## src/rtl/x_23k640_pkg.sv

```systemverilog
// Shared types and defaults for the SRAM request sequencer and its FIFO.
package x_23k640_pkg;

  localparam int unsigned DivDefault   = 4;
  localparam int unsigned DepthDefault = 4;

  typedef struct packed {
    logic        rd_n_wr;
    logic [15:0] addr;
    logic [7:0]  wdata;
  } req_t;

  typedef enum logic [1:0] {
    StIdle,
    StIssue,
    StBusy
  } state_e;

endpackage

```

## src/rtl/sram_req_fifo.sv

```systemverilog
// Count-based request FIFO; DEPTH must be a power of two so pointers wrap freely.
module sram_req_fifo
  import x_23k640_pkg::*;
#(
  parameter int unsigned DEPTH = DepthDefault
) (
  input  logic i_clk,
  input  logic i_rst,
  input  logic i_push,
  input  req_t i_data,
  input  logic i_pop,
  output req_t o_head,
  output logic o_full,
  output logic o_empty
);

  localparam int unsigned PtrW = $clog2(DEPTH);
  localparam logic [PtrW:0] CntFull = DEPTH[PtrW:0];
  localparam logic [PtrW:0] CntOne = 1;
  localparam logic [PtrW-1:0] PtrOne = 1;

  logic [PtrW-1:0] wr_ptr_q, rd_ptr_q;
  logic [PtrW:0]   count_q, count_d;
  req_t            mem_q [DEPTH];
  logic            push_en, pop_en;

  assign o_full  = (count_q == CntFull);
  assign o_empty = (count_q == '0);
  assign o_head  = mem_q[rd_ptr_q];
  assign push_en = i_push & ~o_full;
  assign pop_en  = i_pop & ~o_empty;

  always_comb begin
    count_d = count_q;
    case ({push_en, pop_en})
      2'b10:   count_d = count_q + CntOne;
      2'b01:   count_d = count_q - CntOne;
      default: count_d = count_q;
    endcase
  end

  always_ff @(posedge i_clk or posedge i_rst) begin
    if (i_rst) begin
      wr_ptr_q <= '0;
      rd_ptr_q <= '0;
      count_q  <= '0;
    end else begin
      count_q <= count_d;
      if (push_en) wr_ptr_q <= wr_ptr_q + PtrOne;
      if (pop_en)  rd_ptr_q <= rd_ptr_q + PtrOne;
    end
  end

  // Storage needs no reset: occupancy alone decides what is valid.
  always_ff @(posedge i_clk) begin
    if (push_en) mem_q[wr_ptr_q] <= i_data;
  end

endmodule

```

## src/rtl/sram_req_sequencer.sv

```systemverilog
// Sequences application SRAM requests onto a single-outstanding SPI controller,
// replaying the first request after reset behind the controller's config sequence.
module sram_req_sequencer
  import x_23k640_pkg::*;
#(
  parameter int unsigned DIV   = DivDefault,
  parameter int unsigned DEPTH = DepthDefault
) (
  input  logic        i_clk,
  input  logic        i_rst,
  input  logic        i_req_valid,
  output logic        o_req_ready,
  input  logic        i_req_rd_n_wr,
  input  logic [15:0] i_req_addr,
  input  logic [7:0]  i_req_wdata,
  output logic        o_rsp_valid,
  output logic [7:0]  o_rsp_rdata,
  output logic        o_advance,
  output logic        o_valid,
  output logic        o_rd_n_wr,
  output logic [15:0] o_addr,
  output logic [7:0]  o_wdata,
  input  logic        i_cs,
  input  logic        i_ready,
  input  logic [7:0]  i_rdata,
  output logic        o_cfg_done
);

  localparam logic [7:0] DivLast = 8'(DIV - 1);

  logic [7:0] div_cnt_q;
  state_e     state_q, state_d;
  req_t       hold_q, hold_d;
  logic       cfg_done_q, cfg_done_d;
  logic       fifo_full, fifo_empty, fifo_pop;
  req_t       fifo_head, req_in;

  always_ff @(posedge i_clk or posedge i_rst) begin
    if (i_rst) begin
      div_cnt_q <= '0;
    end else if (div_cnt_q == DivLast) begin
      div_cnt_q <= '0;
    end else begin
      div_cnt_q <= div_cnt_q + 8'd1;
    end
  end

  assign o_advance = (div_cnt_q == DivLast);

  assign req_in = '{rd_n_wr: i_req_rd_n_wr, addr: i_req_addr, wdata: i_req_wdata};

  sram_req_fifo #(
    .DEPTH (DEPTH)
  ) u_fifo (
    .i_clk   (i_clk),
    .i_rst   (i_rst),
    .i_push  (i_req_valid),
    .i_data  (req_in),
    .i_pop   (fifo_pop),
    .o_head  (fifo_head),
    .o_full  (fifo_full),
    .o_empty (fifo_empty)
  );

  assign o_req_ready = ~fifo_full;

  always_comb begin
    state_d    = state_q;
    hold_d     = hold_q;
    cfg_done_d = cfg_done_q;
    fifo_pop   = 1'b0;
    unique case (state_q)
      StIdle: begin
        if (!fifo_empty) begin
          fifo_pop = 1'b1;
          hold_d   = fifo_head;
          state_d  = StIssue;
        end
      end
      StIssue: begin
        if (!i_cs) state_d = StBusy;
      end
      StBusy: begin
        if (i_cs) begin
          // The first chip-select excursion was the controller's own config
          // sequence, so the held request still has to be sent.
          if (!cfg_done_q) begin
            cfg_done_d = 1'b1;
            state_d    = StIssue;
          end else begin
            state_d = StIdle;
          end
        end
      end
      default: state_d = StIdle;
    endcase
  end

  always_ff @(posedge i_clk or posedge i_rst) begin
    if (i_rst) begin
      state_q    <= StIdle;
      hold_q     <= '0;
      cfg_done_q <= 1'b0;
    end else begin
      state_q    <= state_d;
      hold_q     <= hold_d;
      cfg_done_q <= cfg_done_d;
    end
  end

  assign o_valid     = (state_q == StIssue);
  assign o_rd_n_wr   = hold_q.rd_n_wr;
  assign o_addr      = hold_q.addr;
  assign o_wdata     = hold_q.wdata;
  assign o_cfg_done  = cfg_done_q;
  assign o_rsp_valid = (state_q == StBusy) & hold_q.rd_n_wr & i_ready;
  assign o_rsp_rdata = o_rsp_valid ? i_rdata : 8'h00;

endmodule

```

## config.mk

```make
export PLATFORM = ihp-sg13g2
export DESIGN_NAME = sram_req_sequencer
export DESIGN_NICKNAME = d
export VERILOG_FILES = /design/src/rtl/x_23k640_pkg.sv /design/src/rtl/sram_req_fifo.sv /design/src/rtl/sram_req_sequencer.sv
export SDC_FILE = /design/constraint.sdc
export NUM_CORES = 1
export LEC_CHECK = 0
export ABC_AREA = 1
export BUFFER_PORTS_ARGS = -buffer_cell sg13g2_buf_2
export CORE_ASPECT_RATIO = 1.25
export CORE_MARGIN = 22
export CORE_UTILIZATION = 45
export DETAILED_ROUTE_END_ITERATION = 16
export GPL_TIMING_DRIVEN = 0
export MAX_ROUTING_LAYER = Metal4
export PLACE_DENSITY = 0.66
export SETUP_SLACK_MARGIN = 0.1
export SLEW_MARGIN = 15
export SYNTH_ARGS = -nofsm -noshare
export SYNTH_HDL_FRONTEND = slang
export SYNTH_SLANG_ARGS = --single-unit
```

## constraint.sdc

```tcl
create_clock -name i_clk -period 1.75 [get_ports i_clk]
set_input_delay 0.35 -clock i_clk [delete_from_list [all_inputs] [get_ports i_clk]]
set_output_delay 0.35 -clock i_clk [all_outputs]
set_load 0.02 [all_outputs]
```

## After elaboration in Yosys (flattened, before gate mapping)

Memory sizes are Yosys's and may differ from the RTL's. A register that Yosys moved wholly into a read port is not among the register bits.
Index checks and enable logic that the tools add are counted.

| word-level totals | value |
|---|---|
| output and inout port bits | 38 |
| logic and storage cells | 45 |
| bits in writable memories | 100 |
| input port bits | 38 |
| register bits | 18 |
| memories kept | 1 |

Memories:

| name | depth | width | read ports | clocked after memory_dff | wr ports | line | source |
|---|---|---|---|---|---|---|---|
| u_fifo.mem_q | 4 | 25 | 1 | 1 | 1 | sram_req_fifo.sv:24 | `req_t mem_q [DEPTH];` |

| cells by class | value |
|---|---|
| equality and inequality tests | 9 |
| muxes and demuxes | 12 |
| add/sub/neg operators | 5 |
| bitwise logic cells | 6 |
| reductions and logical operators | 6 |

Operators by type and width:

| operator | count |
|---|---|
| $mux 8 | 2 |
| $add 8x1->8 const B | 1 |
| $eq 8x2->1 const B | 1 |
| $mux 2 | 3 |
| $ne 2x2->1 const B | 3 |
| $pmux 2 s3 | 1 |
| $pmux 3 s2 | 1 |
| $mux 1 | 5 |
| $add 2x1->2 const B | 2 |
| $and 1x1->1 | 4 |
| $eq 2x1->1 const B | 2 |
| $eq 2x2->1 const B | 2 |
| $reduce_and 2->1 | 2 |
| $add 3x1->3 const B | 1 |
| $eq 3x3->1 const B | 1 |
| $logic_not 3->1 | 1 |
| $reduce_and 3->1 | 1 |
| $sub 3x1->3 const B | 1 |
| $logic_not 2->1 | 1 |
| $not 1->1 | 2 |
| $reduce_bool 2->1 | 1 |

## Longest topological paths before layout

Gate-level depths: netlist (run 1).

| depth | value |
|---|---|
| depth after elaboration | 6 |
| depth in mapped cells | 8 |
| depth with buffers taken out | 7 |

## Cells and area by module

From an unflattened synthesis (run 1), not the netlist that was laid out.

| unflattened totals | value |
|---|---|
| cell total of the unflattened synthesis | 654 |
| area total of the unflattened synthesis | 12,093.8 um^2 |

Modules (own cells, without submodules):

| module | area an instance (um^2) | times used | cells an instance | sequential area each (um^2) |
|---|---|---|---|---|
| sram_req_fifo | 9,399.5 | 1 | 541 | 5,241.8 |
| sram_req_sequencer | 2,694.4 | 1 | 113 | 1,763.6 |

## Worst setup path after synthesis (run 1)

Ideal clock, no wire load.

| timing path | value |
|---|---|
| kind | input -> output |
| start point | in i_ready |
| end point | out o_rsp_rdata[0] |
| arrival | 0.749 ns |
| data required time | 1.400 ns |
| slack | 0.651 ns |
| stages | 3 |
| path buffers | 1 |
| cells stage by stage | nand4_1 -> buf_1 -> nor2b_1 |

| on the way | value |
|---|---|
| cells in the longest elaborated chain, start to end | 2 |

RTL lines:

| what | line | source |
|---|---|---|
| start: declaration | sram_req_sequencer.sv:24 | `input logic i_ready,` |
| $and 1x1->1 | sram_req_sequencer.sv:116 | `assign o_rsp_valid = (state_q == StBusy) & hold_q.rd_n_wr & i_ready;` |
| $mux 8 | sram_req_sequencer.sv:117 | `assign o_rsp_rdata = o_rsp_valid ? i_rdata : 8'h00;` |
| end: declaration | sram_req_sequencer.sv:17 | `output logic [7:0] o_rsp_rdata,` |

No other way between the ends.

==> metrics.md, run 1 <==
| Metric | Value |
|---|---|
| Status | `complete, but fails checks` |
| Failing checks | `fanout limit` |
| Hold EP | `state_q[1]` |
| Mean post-synth cell area | `16.8 µm²` |
| Fmax achieved | `about 640 MHz` |
| Final WL | `approximately 27 mm` |
| R2r setup slk | `0.20 ns` |
| Post-DP HPWL | `20.7 mm` |
| Clock-pin slew on the worst setup and hold paths | `~0.030 ns` |
| Final nets | `1040` |
| CP endpoint kind | `flip-flop` |
| PortBufs | `75` |
| Tapcells | `0` |
| Cell count after synthesis | `727` |
| Area growth syn-to-layout | `27.6%` |
| Total CTS buffers | `49` |
| Hold/Removal Path Class | `input pin to flip-flop` |
| Final global-route overflow total | `0` |
| # rows | `48` |
| Top FF cell, synth | `dfrbpq_1` |
| Clk sinks | `between 100 and 150` |
| Peak supply drop | `about 20 mV` |
| DR iter-0 viols | `235` |
| CP Class | `flip-flop to flip-flop` |
| Pre-Repair DR Iteration Count | `5` |
| Share of layout cells above drive strength 1 | `19.0%` |
| Synth warn | `1` |
| Switching power | `0.00424 W` |
| Synth area leaders | `dfrbpq_1, o21ai_1, nand2_1` |
| Layout Skew | `0.00425 ns` |
| Reg-to-Reg End | `o_addr[6]` |
| Seq pwr share | `45.9%` |
| Clock latency on the worst-skew pair | `around 0.37 ns` |
| CP max-delay cell | `o21ai_1` |
| P per Cell Area | `963 nW/µm²` |
| Critical-path maximum fanout | `8` |
| Die Height | `about 230 µm` |
| Pre-CTS setup slack | `-0.0897 ns` |
| Pins Over Slew Limit | `0` |
| Residual DRC count | `0` |
| Most common cell after layout, fill and taps aside | `o21ai_1` |
| Arrival time at the worst endpoint | `approximately 1.8 ns` |
| Required time worst endpoint | `1.98 ns` |
| Clk buf depth | `3` |
| I/O pin cnt | `76` |
| Yosys top cell by area | `dfrbpq_1` |
| Synthesized flop and latch total | `143` |
| Worst r2r path cells | `11` |
| Pin count of the biggest net entering global routing | `17` |
| Family with the most delay on the worst path | `buffers and inverters` |
| Slew at the pin with the worst max-slew slack | `approximately 0.30 ns` |
| Vias in the first global route | `5862` |
| DR vias | `5602` |
| CTS Hold Bufs | `0` |
| Hold Startpoint | `i_cs` |
| Final Setup Violations | `0` |
| Htree depth | `5` |
| Post-synth cell types | `28` |
| Synth top area share | `a little under three fifths` |
| Clk pwr share | `around a quarter` |
| Sequential-to-total area share from yosys stat | `57.5%` |
| Crit path largest cell delay | `0.19 ns` |
| Initial antenna violation count | `0` |
| P_leak | `803 nW` |
| P_int | `0.0107 W` |
| First-pass GRT wire length | `41.0 mm` |
| Setup TNS | `0 ns` |
| Critical path buffer and inverter count | `7` |
| Initial core utilization | `45.7%` |
| Combinational Power Share | `27.9%` |
| Via density | `5.52` |
| DR WL/cell | `26.7 µm` |
| Most Frequent Cell on Critical Path | `o21ai_1` |
| Post-Syn Area | `12200 µm²` |
| TritonCTS clock tree | `built` |
| Root Buffer | `buf_8` |
| Max-fanout violation count | `1` |
| R2r startpoint | `u_fifo.rd_ptr_q[0]` |
| Die Width | `191 µm` |
| Commonest non-fill, non-tap cells in the layout | `o21ai_1, dfrbpq_1, nand2_1, inv_1, tiehi` |
| Worst Hold Path Cells | `2` |
| Final min period | `around 1.6 ns` |
| Switching Share | `between 20% and 30%` |
| N_diodes | `0` |
| Core box area | `26600 µm²` |
| Maximum capacitance violations | `0` |
| Endpoints failing hold | `0` |
| Fin worst setup slack | `0.196 ns` |
| Fin crit share | `between 80% and 90%` |
| Total power | `0.0150 W` |
| Finished layout cell area | `15600 µm²` |
| Gr usage total | `11.8%` |
| Critical Path Start Type | `flip-flop` |
| Placed Area | `13900 µm²` |
| Routability Congestion | `0.665` |
| RSZ-0062 raised after global routing | `false` |
| Cell Chain, Critical Path | `buf_8, buf_2, inv_2, buf_8, buf_2, buf_4, buf_4, o21ai_1, o21ai_1, nand2_1, o21ai_1` |
| Slew HR | `88.2%` |
| Remaining antenna violation count | `0` |
| Full die area | `43600 µm²` |
[worst max path at each step]
stage,depth (start not counted),slack [ns],endpoint,from
after floorplan,1,0.44,div_cnt_q[0],i_rst
after global placement,2,0.07,o_addr[12],i_rst
after detailed placement,11,-0.09,o_addr[6],u_fifo.rd_ptr_q[0]
after CTS,11,0.10,o_addr[6],u_fifo.rd_ptr_q[0]
after global routing,11,0.11,o_addr[6],u_fifo.rd_ptr_q[0]
final,11,0.20,o_addr[6],u_fifo.rd_ptr_q[0]
[worst reg2reg max path: cells and delay by family (launching register included)]
kind | cells | stage delay (ns)
AO/OA/AOI/OAI | 3 | 0.31
buffers and inverters | 7 | 0.81
flip-flops | 1 | 0.18
AND/OR/NAND/NOR | 1 | 0.12
[cell families after synthesis]
logic type	after synthesis	share of synthesized area [%]
AO/OA/AOI/OAI	237	17.7
XOR/XNOR	10	1.19
buffers and inverters	140	10.9
flip-flops	143	57.5
other	1	0.0596
AND/OR/NAND/NOR	196	12.6
[power groups by stage]
stage | Clock (W) | Sequential, W | Combinational (W)
2_1_floorplan | 0 | 0.00694 | 0.00254
3_3_place_gp | 0 | 0.00687 | 0.00385
3_5_place_dp | 0 | 0.00690 | 0.00413
4_1_cts | 0.00394 | 0.00688 | 0.00418
5_1_grt | 0.00410 | 0.00697 | 0.00467
6_report | 0.00392 | 0.00687 | 0.00417
[final cells by class]
type                            instances  area (µm²)
Multi-Input combinational cell        443        3840
Inverter                               93         510
Tie cell                              100         726
Buffer                                 47         820
Timing Repair Buffer                  125        1060
Clock buffer                           49        1500
Clock inverter                         15        81.6
Fill cell                            1429       11100
Sequential cell                       143        7010
[timing repair]
item                                    CTS  global route
endpoints found under the setup margin   23            15
setup buffers                             0             0
pin swaps                                 0             1
resized for setup                         6             2
hold endpoints to repair                  0             0
[Yosys cell counts, types with 2 or more instances]
cell type / n
nand2_2: 14
buf_4: 3
dfrbpq_1: 143
nand3_1: 5
inv_1: 91
xnor2_1: 8
buf_2: 9
nor2_1: 29
xor2_1: 2
buf_1: 8
o21ai_1: 203
a21oi_1: 31
buf_8: 27
nand2_1: 129
inv_2: 2
nand4_1: 2
nor2_2: 3
nor2b_1: 8
[registers in the layout (all words and copies together) (netlist names)]
register	count
o_rd_n_wr	1
u_fifo.count_q	3
div_cnt_q	8
u_fifo.wr_ptr_q	2
o_cfg_done	1
u_fifo.mem_q	100
u_fifo.rd_ptr_q	2
state_q	2
o_addr	16
o_wdata	8
[through the flow]
step / std cells / util (%) / hold slack (ns)
finish: 1015 / 58.4 / 0.117
global route: 1015 / 58.4 / 0.0908
CTS: 1015 / 58.3 / 0.0921
detailed placement: 951 / 52.3 / 0.278
global placement: 901 / 51.0 / 0.272
floorplan: 826 / - / 0.259
[layer usage]
metal   up-vias  global-route usage (%)  wire length (µm)
Metal1     2929                       -                 -
Metal2     2486                    21.1             13600
Metal3      187                    13.5             12200
Metal4        0                   0.340              1230
Metal5        -                       -                 0
Note: power is estimated with default switching activity, not from simulation.
==> run 2, diff against run 1 <==
- clock period: 1.75 -> 1.6 ns (I/O delays scaled with it)
==> run 2 against run 1 <==
  * Via count shrank 0.16%
  * Worst setup slack lost 0.023 ns
  * Critical endpoint unchanged
  * The run still ends with fanout limit unresolved
  * Sequential share of layout area shrank 0.18 points
  * Routed wire length grew 0.48%
  * Worst hold slack lost 0.031 ns
  * Global-route usage is the same
  * Design area grew 0.41%
  * Clock skew is essentially flat
==> metrics.md, run 2 (synthesized netlist as in run 1, its figures left out) <==
| Metric | Value |
|---|---|
| Initial core utilization | `45.7% (unchanged)` |
| Maximum capacitance violations | `0 (unchanged)` |
| RSZ-0062 raised after global routing | `false` |
| CP Class | `flip-flop to flip-flop` |
| CP max-delay cell | `dfrbpq_1` |
| Number of flip-flops in the largest register | `100 (unchanged)` |
| Share of layout cells above drive strength 1 | `19.2% (+0.20 points)` |
| Pins Over Slew Limit | `0 (unchanged)` |
| Root Buffer | `buf_8` |
| Clock-pin slew on the worst setup and hold paths | `0.03 ns (about the same)` |
| Full die area | `43600 µm² (unchanged)` |
| Peak supply drop | `21.5 mV (+9.7%)` |
| FILL cells | `1422 (-0.49%)` |
| Routed wl Metal4 | `1.13 mm (-8.4%)` |
| TritonCTS clock tree | `built` |
| # rows | `48 (unchanged)` |
| Final global-route overflow total | `0 (unchanged)` |
| Worst Hold Path Cells | `2 (unchanged)` |
| Total CTS buffers | `49 (unchanged)` |
| Hold/Removal Path Class | `input pin to flip-flop` |
| Commonest non-fill, non-tap cells in the layout | `o21ai_1, dfrbpq_1, nand2_1, inv_1, tiehi` |
| R2r startpoint | `u_fifo.rd_ptr_q[0]` |
| Reg-to-Reg End | `o_addr[6]` |
| First-pass GRT wire length | `41.0 mm (unchanged)` |
| Setup TNS | `0 ns (unchanged)` |
| CP endpoint kind | `flip-flop` |
| Residual DRC count | `0 (unchanged)` |
| Remaining antenna violation count | `0 (unchanged)` |
| Family with the most delay on the worst path | `buffers and inverters` |
| Initial antenna violation count | `0 (unchanged)` |
| Metal2 WL | `13.9 mm (+1.7%)` |
| Endpoints failing hold | `0 (unchanged)` |
| Most common cell after layout, fill and taps aside | `o21ai_1` |
| Die Width | `191 µm (unchanged)` |
| Required time worst endpoint | `1.83 ns (-0.15 ns)` |
| R2r setup slk | `0.17 ns (-0.02 ns)` |
| Hold EP | `state_q[1]` |
| Clk buf depth | `3 (unchanged)` |
| Slew HR | `88.0% (-0.18 points)` |
| Htree depth | `5 (unchanged)` |
| P per Cell Area | `1050 nW/µm² (+9.3%)` |
| Clk sinks | `143 (unchanged)` |
| Critical path buffer and inverter count | `7 (unchanged)` |
| Die Height | `228 µm (unchanged)` |
| Tapcells | `0 (unchanged)` |
| Via density | `5.51 (-0.16%)` |
| Crit path from | `u_fifo.rd_ptr_q[0]` |
| Max-fanout violation count | `1 (unchanged)` |
| Hold Startpoint | `i_cs` |
| Most Frequent Cell on Critical Path | `o21ai_1` |
| Failing checks | `fanout limit` |
| DR WL/cell | `26.8 µm (+0.48%)` |
| Post-CTS setup buffers | `0 (unchanged)` |
| WL Metal3 | `12.2 mm (about the same)` |
| Final WL | `27.2 mm (+0.48%)` |
| Critical-path maximum fanout | `8 (unchanged)` |
| Cell Chain, Critical Path | `buf_8, buf_4, inv_2, buf_8, buf_4, buf_2, buf_2, o21ai_1, o21ai_1, nand2_1, o21ai_1` |
| Crit path largest cell delay | `0.18 ns (about the same)` |
| Layout Skew | `0.00444 ns (+0.000185 ns)` |
| Final min period | `1.43 ns (-0.127 ns)` |
| Pre-Repair DR Iteration Count | `5 (unchanged)` |
| Worst r2r path cells | `11 (unchanged)` |
| Core box area | `26600 µm² (unchanged)` |
| Fin crit share | `89.1% (+0.36 points)` |
| Final core occ | `58.6% (+0.24 points)` |
| Final Setup Violations | `0 (unchanged)` |
| Routability Congestion | `0.665 (unchanged)` |
| P_leak | `801 nW (-0.27%)` |
| CTS Hold Bufs | `0 (unchanged)` |
| Final nets | `1040 (unchanged)` |
| Pin count of the biggest net entering global routing | `17 (unchanged)` |
| DR vias | `5593 (-0.16%)` |
| Fmax achieved | `701 MHz (+8.9%)` |
| Slew at the pin with the worst max-slew slack | `0.301 ns (+0.00452 ns)` |
| Status | `complete, but fails checks` |
| Clock latency on the worst-skew pair | `0.37 ns (about the same)` |
| Post-DP HPWL | `20.7 mm (unchanged)` |
| Post-placement cell count | `951 (unchanged)` |
| DR iter-0 viols | `284 (+21%)` |
| N_diodes | `0 (unchanged)` |
| PortBufs | `75 (unchanged)` |
| Arrival time at the worst endpoint | `1.66 ns (-0.12 ns)` |
| I/O pin cnt | `76 (unchanged)` |
| Largest reg by FF count | `u_fifo.mem_q` |
| Area growth syn-to-layout | `28.1%` |
| Vias in the first global route | `5862 (unchanged)` |
| Gr usage total | `11.8% (unchanged)` |
| Non-Filler Instances | `1015 (unchanged)` |
| Critical Path Start Type | `flip-flop` |
## run 2: worst max path at each step
stage / to / slack, ns / cells after the start
floorplan: div_cnt_q[0] / 0.32 / 1
global placement: o_addr[12] / -0.05 / 2
detailed placement: o_addr[6] / -0.24 / 11
CTS: o_addr[6] / 0.11 / 11
global route: o_addr[6] / 0.11 / 11
finish: o_addr[6] / 0.17 / 11
## run 2: cell type report
| cell class | count | area (µm²) | share of cell area (%) |
|---|---|---|---|
| sequential | 143 | 7010 | 44.9 |
| multi-input combinational | 443 | 3860 | 24.7 |
| clock buffer | 49 | 1500 | 9.63 |
| timing repair buffer | 125 | 1110 | 7.13 |
| buffer | 47 | 820 | 5.25 |
| tie | 100 | 726 | 4.65 |
| inverter | 93 | 510 | 3.26 |
| clock inverter | 15 | 81.6 | 0.523 |
## run 2: metrics by stage
step | total power (W) | cell area (µm²) | setup slack (ns) | hold WS (ns)
after global placement | 0.0117 | 13600 | -0.0463 | 0.272
final | 0.0164 | 15600 | 0.174 | 0.0858
after CTS | 0.0164 | 15600 | 0.105 | 0.0621
after global routing | 0.0173 | 15600 | 0.109 | 0.0608
after detailed placement | 0.0121 | 13900 | -0.240 | 0.278
after floorplan | 0.0104 | 12900 | 0.322 | 0.259
## run 2: power breakdown
| part | internal, W | switching, W | total, W |
|---|---|---|---|
| Clock | 0.00299 | 0.00130 | 0.00429 |
| Combinational | 0.00179 | 0.00284 | 0.00463 |
| Sequential | 0.00702 | 0.000502 | 0.00752 |
## run 2: layer usage
layer | GRT usage [%] | up-vias | share of wire (%)
Metal1 | - | 2932 | -
Metal2 | 21.1 | 2505 | 51
Metal3 | 13.5 | 156 | 45
Metal4 | 0.340 | 0 | 4.1
Metal5 | - | - | 0
## run 2: worst register-to-register path: stages, from the launching register on
cell      delay (ns)
dfrbpq_1        0.18
buf_8           0.08
buf_4           0.11
inv_2           0.06
buf_8           0.08
buf_4           0.12
buf_2           0.11
buf_2           0.17
o21ai_1         0.11
o21ai_1         0.10
nand2_1         0.12
o21ai_1         0.05
## run 2: repair_timing
item / 4_1_cts / 5_1_grt
pin swaps: 1 / 3
resized for setup: 9 / 9
setup endpoints to repair: 23 / 25
==> run 3, diff against run 2 <==
- CTS_BUF_LIST: unset -> sg13g2_buf_4 sg13g2_buf_8
- SYNTH_HIERARCHICAL: unset -> 1
==> run 3 against run 2 <==
  * The flow still finishes with violations (fanout limit)
  * Combinational power about the same
  * Utilization fell by 1.6 points
  * Routed wire length decreased by 0.22%
  * Largest cell class unchanged
==> metrics.md, run 3 <==
| Metric | Value |
|---|---|
| Status | `complete, but fails checks` |
| Failing checks | `fanout limit` |
| N_diodes | `0 (unchanged)` |
| Post-Syn Area | `12100 µm² (-0.76%)` |
| Cell Chain, Critical Path | `nor2_2, nand2_1, inv_1, nor3_1, buf_2, buf_8, buf_8, buf_4, inv_1, a21oi_1, nand2_1, and2_1, xnor2_1` |
| Mean post-synth cell area | `18.5 µm² (+10%)` |
| Sequential-to-total area share from yosys stat | `57.9% (+0.44 points)` |
| Most common cell after layout, fill and taps aside | `nand2_1` |
| Final Setup Violations | `0 (unchanged)` |
| TritonCTS clock tree | `built` |
| Synth top area share | `57.9% (+0.44 points)` |
| Top FF cell, synth | `dfrbpq_1` |
| Pins Over Slew Limit | `0 (unchanged)` |
| DR WL/cell | `28.8 µm (+7.5%)` |
| Htree depth | `5 (unchanged)` |
| Initial core utilization | `45.5% (-0.20 points)` |
| Clock-pin slew on the worst setup and hold paths | `0.03 ns (about the same)` |
| Residual DRC count | `0 (unchanged)` |
| Synth area leaders | `dfrbpq_1, nand2_1, o21ai_1` |
| Maximum capacitance violations | `0 (unchanged)` |
| Fmax achieved | `718 MHz (+2.5%)` |
| Max-fanout violation count | `1 (unchanged)` |
| Critical path buffer and inverter count | `6 (-1)` |
| Layout Skew | `0.00730 ns (+0.00287 ns)` |
| Setup TNS | `0 ns (unchanged)` |
| Critical-path maximum fanout | `8 (unchanged)` |
| Clk buf depth | `3 (unchanged)` |
| Non-Filler Instances | `942 (-7.2%)` |
| Top-count cell post-synth | `nand2_1` |
| DR iter-0 viols | `345 (+21%)` |
| Die Width | `191 µm (-0.29%)` |
| P_leak | `821 nW (+2.5%)` |
| Full die area | `43300 µm² (-0.60%)` |
| Hold/Removal Path Class | `input pin to flip-flop` |
| Gr usage total | `11.9% (+0.035 points)` |
| Clk sinks | `143 (unchanged)` |
| Pre-CTS setup slack | `-0.417 ns (-0.177 ns)` |
| # rows | `48 (unchanged)` |
| Pin count of the biggest net entering global routing | `17 (unchanged)` |
| Total CTS buffers | `49 (unchanged)` |
| Largest reg by FF count | `u_fifo/mem_q` |
| Routability Congestion | `0.661 (-0.53%)` |
| Arrival time at the worst endpoint | `1.58 ns (-0.08 ns)` |
| Final global-route overflow total | `0 (unchanged)` |
| Final min period | `1.39 ns (-0.0341 ns)` |
| Family with the most delay on the worst path | `buffers and inverters` |
| RSZ-0062 raised after global routing | `false` |
| Fin worst setup slack | `0.208 ns (+0.0341 ns)` |
| Final nets | `967 (-7.0%)` |
| Vias in the first global route | `5652 (-3.6%)` |
| Core box area | `26600 µm² (-0.33%)` |
| Via density | `5.72 (+3.8%)` |
| Root Buffer | `buf_8` |
| Number of flip-flops in the largest register | `100 (unchanged)` |
| Pre-Repair DR Iteration Count | `4 (-1)` |
| Synth warn | `4 (+3)` |
| Initial antenna violation count | `0 (unchanged)` |
| Share of layout cells above drive strength 1 | `19.1% (-0.10 points)` |
| Clock latency on the worst-skew pair | `0.30 ns (-0.07 ns)` |
| Top post-synthesis cells by count | `nand2_1, dfrbpq_1, o21ai_1` |
| Tapcells | `0 (unchanged)` |
| Commonest non-fill, non-tap cells in the layout | `nand2_1, dfrbpq_1, o21ai_1, tiehi, buf_2` |
| I/O pin cnt | `76 (unchanged)` |
| CTS Hold Bufs | `0 (unchanged)` |
| Final WL | `27.2 mm (-0.22%)` |
| Post-synth cell types | `27 (-3.6%)` |
| Yosys top cell by area | `dfrbpq_1` |
| Peak supply drop | `13.8 mV (-36%)` |
| PortBufs | `75 (unchanged)` |
| CP Class | `flip-flop to flip-flop` |
| Remaining antenna violation count | `0 (unchanged)` |
| Crit path largest cell delay | `0.21 ns (+0.03 ns)` |
| First-pass GRT wire length | `40.9 mm (-0.30%)` |
| Synthesized flop and latch total | `143 (unchanged)` |
| Slew HR | `87.6% (-0.39 points)` |
| Required time worst endpoint | `1.79 ns (-0.04 ns)` |
| Fin crit share | `87.0% (-2.1 points)` |
| Slew at the pin with the worst max-slew slack | `0.311 ns (+0.00969 ns)` |
| Area growth syn-to-layout | `25.2%` |
| Cell count after synthesis | `654 (-10%)` |
| CP max-delay cell | `dfrbpq_1` |
| DR vias | `5388 (-3.7%)` |
| Post-DP HPWL | `20.7 mm (about the same)` |
| P per Cell Area | `1040 nW/µm² (-1.4%)` |
| Die Height | `227 µm (-0.31%)` |
| Critical Path Start Type | `flip-flop` |
| Post-placement cell count | `872 (-8.3%)` |
| CP endpoint kind | `flip-flop` |
| Endpoints failing hold | `0 (unchanged)` |
-- run 3: cell types whose count changed after synthesis, sizes merged, moves of 3 or more --
cell | before | now
buf | 47 | 44
a21oi | 32 | 54
o21ai | 203 | 103
inv | 93 | 49
nand2 | 143 | 167
mux2 | 0 | 26
nor2 | 32 | 8
a22oi | 1 | 25
-- run 3: where the power goes --
group | total (W) | internal [W] | switching, W
logic | 0.00465 | 0.00207 | 0.00258
registers | 0.00762 | 0.00709 | 0.000531
clock network | 0.00345 | 0.00227 | 0.00118
-- run 3: path summary, 6_finish.rpt --
kind	from	endpoint	slack (ns)	depth (start not counted)
max	u_fifo/count_q[1]	u_fifo/count_q[0]	0.21	13
min in group asynchronous	i_rst	u_fifo/count_q[2]	0.43	2
min	i_cs	state_q[1]	0.14	2
max in group asynchronous	i_rst	div_cnt_q[2]	0.64	5
min reg2reg	div_cnt_q[1]	div_cnt_q[1]	0.28	1
max reg2reg	u_fifo/count_q[1]	u_fifo/count_q[0]	0.21	13
-- run 3: cell families after synthesis --
family,after synthesis,share of synthesized area [%]
multiplexers,26,3.90
other,1,0.0600
XOR/XNOR,10,1.20
buffers and inverters,93,10.1
AND/OR/NAND/NOR,199,12.7
AO/OA/AOI/OAI,182,14.1
flip-flops,143,57.9
-- run 3: cell type report --
class,instances,area [µm²]
tie,100,726
buffer,44,960
timing repair buffer,125,1080
sequential,143,7010
clock inverter,15,81.6
fill,1400,11400
clock buffer,49,1160
multi-input combinational,417,3860
inverter,49,269
-- run 3: per-layer routing --
metal / part of all wire [%] / vias up / wire length [µm] / track usage (%)
Metal3: 41 / 173 / 11200 / 12.3
Metal5: 0 / - / 0 / -
Metal1: - / 2753 / - / -
Metal2: 54 / 2462 / 14500 / 23.0
Metal4: 5.3 / 0 / 1440 / 0.187
-- run 3: repair_timing --
| action | CTS | global route |
|---|---|---|
| setup buffers | 1 | 4 |
| pin swaps | 1 | 2 |
| endpoints found under the setup margin | 22 | 11 |
| resized for setup | 7 | 6 |
-- run 3: stage by stage --
stage | power (W) | utilization (%) | instance area [µm²] | hold WS, ns
final | 0.0157 | 57.0 | 15100 | 0.142
after global routing | 0.0165 | 57.0 | 15100 | 0.109
after global placement | 0.0118 | 50.8 | 13500 | 0.271
after detailed placement | 0.0122 | 52.0 | 13800 | 0.276
after floorplan | 0.0106 | - | 12800 | 0.259
after CTS | 0.0157 | 56.8 | 15100 | 0.125
